[src/rtl/mem_port_arbiter.sv]
`default_nettype none
// ============================================================================
// Module      : mem_port_arbiter
// Description : Shares one single-port, fixed-latency memory between
//               instruction fetch (IF) and the data-memory stage (DM).
//               Each access takes the path IDLE -> BUSY -> DONE. The
//               requester that owns the access gets a one-cycle done pulse
//               in DONE, together with its registered read data.
//               stall_if holds the fetch stage while its request is open.
// Optional    : ARB_ROUND_ROBIN_EN - when both requests arrive together,
//               the requester that did not own the last completed access
//               wins the port. Without this macro, DM always wins a tie.
// Ports       : clk, reset              clock, synchronous active-high reset
//               if_req/if_addr          fetch request (level) and address
//               if_gnt/if_done/if_rdata fetch grant, done pulse, read data
//               dm_req/dm_we/dm_addr/   data request (level), write enable,
//               dm_wdata                address and write data
//               dm_gnt/dm_done/dm_rdata data grant, done pulse, read data
//               mem_en/mem_we/mem_addr/ memory strobe and latched command
//               mem_wdata/mem_rdata     signals, plus memory read data
//               stall_if                if_req & ~if_done
// Revision    : 1.0 - initial release
// ============================================================================
module mem_port_arbiter #(
  parameter int ADDR_W  = 20,
  parameter int DATA_W  = 16,
  parameter int MEM_LAT = 2    // legal range 1..15
) (
  input  logic              clk,
  input  logic              reset,
  input  logic              if_req,
  input  logic [ADDR_W-1:0] if_addr,
  output logic              if_gnt,
  output logic              if_done,
  output logic [DATA_W-1:0] if_rdata,
  input  logic              dm_req,
  input  logic              dm_we,
  input  logic [ADDR_W-1:0] dm_addr,
  input  logic [DATA_W-1:0] dm_wdata,
  output logic              dm_gnt,
  output logic              dm_done,
  output logic [DATA_W-1:0] dm_rdata,
  output logic              mem_en,
  output logic              mem_we,
  output logic [ADDR_W-1:0] mem_addr,
  output logic [DATA_W-1:0] mem_wdata,
  input  logic [DATA_W-1:0] mem_rdata,
  output logic              stall_if
);

  localparam logic [1:0] ST_IDLE  = 2'd0;
  localparam logic [1:0] ST_BUSY  = 2'd1;
  localparam logic [1:0] ST_DONE  = 2'd2;

  localparam logic       OWN_IF   = 1'b0;
  localparam logic       OWN_DM   = 1'b1;

  localparam logic [3:0] LAT_INIT = 4'(MEM_LAT);

  logic [1:0] state;
  logic [1:0] next_state;
  logic       owner;
  logic [3:0] cnt;
  logic       grant;       // IDLE is accepting a request in this cycle
  logic       grant_dm;    // the request being accepted belongs to DM
  logic       tie_dm;      // DM wins if both requests are pending
  logic       busy_last;   // mem_rdata is valid in this cycle

  assign busy_last = (state == ST_BUSY) && (cnt == 4'd0);

`ifdef ARB_ROUND_ROBIN_EN
  logic last_owner;

  // This register changes when the read data is captured. It then holds the
  // owner of the last completed access before IDLE can see the next tie.
  always_ff @(posedge clk) begin
    if (reset) begin
      last_owner <= OWN_IF;
    end else if (busy_last) begin
      last_owner <= owner;
    end
  end

  assign tie_dm = (last_owner == OWN_IF);
`else
  assign tie_dm = 1'b1;
`endif

  // --------------------------------------------------------------------------
  // State register
  // --------------------------------------------------------------------------
  always_ff @(posedge clk) begin
    if (reset) begin
      state <= ST_IDLE;
    end else begin
      state <= next_state;
    end
  end

  // --------------------------------------------------------------------------
  // Next-state logic. Requests are sampled only in IDLE.
  // --------------------------------------------------------------------------
  always_comb begin
    next_state = state;
    grant      = 1'b0;
    grant_dm   = 1'b0;
    case (state)
      ST_IDLE: begin
        if (if_req || dm_req) begin
          grant      = 1'b1;
          next_state = ST_BUSY;
          grant_dm   = (if_req && dm_req) ? tie_dm : dm_req;
        end
      end
      ST_BUSY: begin
        if (cnt == 4'd0) begin
          next_state = ST_DONE;
        end
      end
      ST_DONE: begin
        next_state = ST_IDLE;
      end
      default: begin
        next_state = ST_IDLE;
      end
    endcase
  end

  // --------------------------------------------------------------------------
  // Output logic for grants and done pulses
  // --------------------------------------------------------------------------
  always_comb begin
    if_gnt  = 1'b0;
    dm_gnt  = 1'b0;
    if_done = 1'b0;
    dm_done = 1'b0;
    if ((state == ST_BUSY) || (state == ST_DONE)) begin
      if_gnt = (owner == OWN_IF);
      dm_gnt = (owner == OWN_DM);
    end
    if (state == ST_DONE) begin
      if_done = (owner == OWN_IF);
      dm_done = (owner == OWN_DM);
    end
  end

  assign stall_if = if_req & ~if_done;

  // --------------------------------------------------------------------------
  // Datapath: the command is latched at grant, the latency count runs down,
  // and read data is captured in the last BUSY cycle.
  // --------------------------------------------------------------------------
  always_ff @(posedge clk) begin
    if (reset) begin
      owner     <= OWN_IF;
      cnt       <= 4'd0;
      mem_en    <= 1'b0;
      mem_we    <= 1'b0;
      mem_addr  <= '0;
      mem_wdata <= '0;
      if_rdata  <= '0;
      dm_rdata  <= '0;
    end else begin
      // grant is asserted only in IDLE, and IDLE lasts at least one cycle
      // after DONE. So this strobe can never be high in two cycles in a row.
      mem_en <= grant;

      if (grant) begin
        owner     <= grant_dm;
        cnt       <= LAT_INIT;
        mem_we    <= grant_dm & dm_we;
        mem_addr  <= grant_dm ? dm_addr : if_addr;
        mem_wdata <= grant_dm ? dm_wdata : '0;
      end else if ((state == ST_BUSY) && (cnt != 4'd0)) begin
        cnt <= cnt - 4'd1;
      end

      if (busy_last) begin
        if (owner == OWN_DM) begin
          dm_rdata <= mem_we ? '0 : mem_rdata;
        end else begin
          if_rdata <= mem_rdata;
        end
      end
    end
  end

endmodule
`default_nettype wire

[config.mk]
export PLATFORM = asap7
export DESIGN_NAME = mem_port_arbiter
export DESIGN_NICKNAME = d
export VERILOG_FILES = /design/src/rtl/mem_port_arbiter.sv
export SDC_FILE = /design/constraint.sdc
export NUM_CORES = 1
export LEC_CHECK = 0
export BUFFER_PORTS_ARGS = -buffer_cell BUFx2_ASAP7_75t_R
export CAP_MARGIN = 20
export CORE_MARGIN = 0.5
export CORE_UTILIZATION = 50
export CORNER = TC
export CTS_CLUSTER_DIAMETER = 15
export DETAILED_ROUTE_END_ITERATION = 8
export MAX_ROUTING_LAYER = M5
export PLACE_DENSITY_LB_ADDON = 0.3
export SLEW_MARGIN = 5
export SYNTH_ARGS = -nofsm -noshare
export SYNTH_HDL_FRONTEND = slang
export SYNTH_SLANG_ARGS = --single-unit
[constraint.sdc]
# times in ps, capacitances in fF
create_clock -name clk -period 710 [get_ports clk]
set_input_delay 142 -clock clk [delete_from_list [all_inputs] [get_ports clk]]
set_output_delay 142 -clock clk [all_outputs]
set_load 10 [all_outputs]
==> reports/results.md <==
| Stage | Parameter | This run |
|---|---|---|
| outcome | Result of the run | completed |
| timing | Transition at the pin with the smallest max-transition slack | 271.9 ps |
| global route | First-pass GRT wire length | 1.521 mm |
| worst setup path | Cell with the largest stage delay on the worst path | DFFHQNx1_ASAP7_75t_R |
| floorplanning | Die Outline Area | 111.5 µm² |
| cells and area | Non-Filler Cell Area, Final | 58.09 µm² |
| worst hold path | Path category of the worst min-delay check | flip-flop to flip-flop |
| cells and area | Final standard cell count with taps included and fillers excluded | 547 |
| floorplanning | Initial core utilization | 50.89% |
| floorplanning | Height of the chip | 10.56 µm |
| yosys | Leading post-synthesis cells by cell area | DFFHQNx1_ASAP7_75t_R 49%, OA21x2_ASAP7_75t_R 7.8%, AO222x2_ASAP7_75t_R 7.7% |
| clock tree | Clock insertion delay at the later pin of the skew report | 65 ps |
| worst setup path | Sort of element at the start of the critical path | flip-flop |
| drt | Remaining DRCs | 0 |
| clock tree | Hold_buf cts | 0 |
| yosys | Count of state elements after synthesis | 77 |
| cells and area | Fraction of layout cells with a size suffix above 1 | 53.88% |
| timing | RSZ-0062 raised after global routing | false |
| yosys | Share of flip-flops with an asynchronous set or reset | 0% |
| yosys | Seq/Total Area, Yosys | 49.12% |
| timing | Total negative slack for setup checks | 0 ps |
| placed design | Port Buf Inserts | 151 |
| yosys | Yosys cell types | 24 |
| yosys | Post-synthesis average cell area | 0.1360 µm² |
| timing | Max Clk Rate | 2085 MHz |
| yosys | Mapped cell area | 45.71 µm² |
| timing | Setup Skew | 5.731 ps |
| clock tree | Num CTS Buffers | 9 |
| drt | Antenna Nets Post-Route | 0 |
| power | Part of the total power dissipated in sequential elements | 44.7% |
| worst setup path | Critical Path End Type | primary output |
| floorplanning | Die X-Extent | 10.56 µm |
| power | Internal Pwr Total | 0.2197 mW |
| worst setup path | Worst path bufs/invs | 2 |
| clock tree | Worst-case clock buffer depth | 2 |
| clock tree | Sinks on the clock net | 77 |
| flow run | Max-Cap Viols | 0 |
| power | Power density over the cells | 6023 nW/µm² |
| clock tree | Clock tree from TritonCTS | done |
| clock tree | Resized Gates After CTS | 0 |
| floorplanning | Rows | 35 |
| cells and area | Final-stage net count | 549 |
| timing | Setup-failing EPs final | 0 |
| global route | Aggregate global routing overflow | 0 |
| worst setup path | Origin of the worst setup path | owner$_SDFFE_PP0P_ |
| global route | Maximum number of pins on one net before global-route repair | 41 |
| yosys | XOR/XNOR Fraction of Synth Area | 0% |
| timing | Final count of hold timing violations | 0 |
| clock tree | Root buf cell | BUFx2_ASAP7_75t_R |
| floorplanning | IO Pins | 152 |
| drt | M3 wire length | 411 µm |
| power | Worst voltage drop across the vdd grid | 1.653 mV |
| yosys | Adder and majority gate portion of the synthesized area | 0% |
| drt | Total length of routed wires | 938 µm |
| yosys | Most area-hungry cell type in the Yosys netlist | DFFHQNx1_ASAP7_75t_R |
| drt | WL M2 | 354 µm |
| power | Proportion of power drawn by the clock network | 22.3% |
| worst setup path | Kind of cell adding the most delay to the critical path | flip-flops |
| yosys | Simple-gate share of the synthesized area | 12.22% |
| yosys | Post-Syn Nets | 413 |
| power | Sw power | 0.1301 mW |
| global route | Total global routing track utilization | 13.69% |
| placed design | Detailed Place HPWL | 682.9 µm |
| cells and area | Number of antenna diodes | 0 |
| yosys | Combinational family with the most area after synthesis | compound AO/OA/AOI/OAI gates |
| timing | Final period util | 67.54% |
| drt | DR vias | 3644 |
| power | Combinational share of power | 33.0% |
| worst hold path | Min-Delay Startpoint | mem_wdata[11]$_SDFFE_PP0P_ |
| power | Switching Share | 37.18% |
| drt | Detailed Route Iter0 Violations | 64 |
| yosys | Yosys synthesis warning count | 1 |
| drt | M4 routed WL | 87 µm |
| placed design | Routability congestion estimate | 0.6105 |
| yosys | Number of instances in the synthesized netlist | 336 |
| cells and area | Commonest non-fill, non-tap cell in the layout | BUFx2_ASAP7_75t_R |
| floorplanning | Floorplan core area | 89.81 µm² |
| drt | Detail-routed net length per standard cell | 1.715 µm |
| placed design | Placed Instance Area | 56.53 µm² |
| drt | Total iterations of the first detailed-routing run | 4 |
| yosys | Synthesized-area fraction occupied by ao, oa, aoi and oai cells | 26.28% |
| cells and area | Area Overhead vs Synth | 27.08% |
| timing | Normalized max-slew margin | 15.04% |
| worst setup path | Endpoint required time on the critical path | 568 ps |
| timing | Final critical path time including I/O delays and setup | 479.5 ps |
| worst setup path | Delay of the slowest cell on the worst path | 124 ps |
| drt | Number of vias per cell after detailed routing | 6.662 |
| clock tree | Number of levels in the clock H-tree | 3 |
| worst setup path | Critical path data arrival time | 338 ps |
| clock tree | Worst-path clk slew | 37 ps |
| timing | Max Slew Vio Count | 0 |
| yosys | Post-synth top flop | DFFHQNx1_ASAP7_75t_R |
| worst setup path | Critical setup path kind | flip-flop to primary output |
| power | Leakage component of the power | 53.28 nW |
| worst setup path | Crit path max fanout | 21 |
| placed design | Placed cells | 531 |
| worst setup path | Critical R2R Launch | owner$_SDFFE_PP0P_ |
| clock tree | Post-CTS Setup Inserts | 0 |
| yosys | Post-synth top area share | 49.12% |
| cells and area | Highest-count cells in the layout ignoring fill and taps | 162 x BUFx2_ASAP7_75t_R, 77 x INVx1_ASAP7_75t_R, 77 x DFFHQNx1_ASAP7_75t_R |
| global route | Via count of the first global-routing pass | 3667 |
| worst setup path | Cells along the critical path | INVx2 -> OA21x2 -> BUFx2 |
## synthesized netlist by cell type (3+ instances only)
cell / n
OA211x2_ASAP7_75t_R: 18
OA21x2_ASAP7_75t_R: 35
AO222x2_ASAP7_75t_R: 20
DFFHQNx1_ASAP7_75t_R: 77
BUFx6f_ASAP7_75t_R: 3
BUFx2_ASAP7_75t_R: 17
AOI21x1_ASAP7_75t_R: 4
AND3x1_ASAP7_75t_R: 6
AO32x1_ASAP7_75t_R: 17
AND4x2_ASAP7_75t_R: 8
BUFx3_ASAP7_75t_R: 5
AND2x2_ASAP7_75t_R: 6
NAND2x1_ASAP7_75t_R: 21
INVx1_ASAP7_75t_R: 77
AND4x1_ASAP7_75t_R: 11
## worst paths after layout
check | cells after the start | to | slack (ps)
worst min-delay path | 2 | mem_wdata[11]$_SDFFE_PP0P_ | 62
worst min register to register | 2 | mem_wdata[11]$_SDFFE_PP0P_ | 62
worst max register to register | 4 | if_rdata[3]$_SDFFE_PP0P_ | 335
worst max-delay path | 3 | stall_if | 230
## cell families after synthesis
group           Yosys count
buf+inv                 104
compound gates           97
simple gates             58
flops                    77
## sequential cells by signal, summed over array words and instances (netlist names)
signal / count
owner: 1
mem_addr: 20
mem_en: 1
if_rdata: 16
dm_rdata: 16
mem_wdata: 16
cnt: 4
state: 2
mem_we: 1
## tightest hold or removal path: cells and delay by family (launching register included)
kind | cells | cell delay (ps)
DFF | 1 | 53
AOI/OAI and AO/OA | 1 | 19
buffers and inverters | 1 | 9
## area by class of cell
type	count	area (µm²)
clock inverters	2	0.1458
fillers	492	31.73
repair buffers	151	11.01
inverters	78	3.426
flip-flops and latches	77	22.45
multi-input cells	155	17.60
clock buffers	14	1.414
well taps	70	2.041
## metal layers
| layer | share of wire, % | vias to the layer above | GRT usage [%] |
|---|---|---|---|
| M1 | - | 1439 | - |
| M2 | 38 | 1802 | 23.30 |
| M3 | 44 | 280 | 18.50 |
| M4 | 9.3 | 123 | 4.281 |
| M5 | 9.0 | 0 | 6.331 |
| M6 | 0 | 0 | - |
| M7 | 0 | - | - |
## power by group through the flow
stage	combinational [mW]	sequential, mW	clock (mW)
final	0.116	0.156	0.0780
after global routing	0.119	0.157	0.0824
after CTS	0.116	0.156	0.0786
after detailed placement	0.115	0.162	0
after global placement	0.115	0.162	0
after floorplan	0.0961	0.159	0
## stage by stage
step                total power, mW  hold slack (ps)  worst slack (ps)  util, %
floorplan                    0.2556            81.12             379.4        -
global placement             0.2770            63.02             234.2    62.94
detailed placement           0.2777            63.47             228.9    62.94
CTS                          0.3508            62.02             230.0    64.68
global route                 0.3589            64.88             217.4    64.68
finish                       0.3499            61.59             230.5    64.68
(Power assumes the default switching activity.)
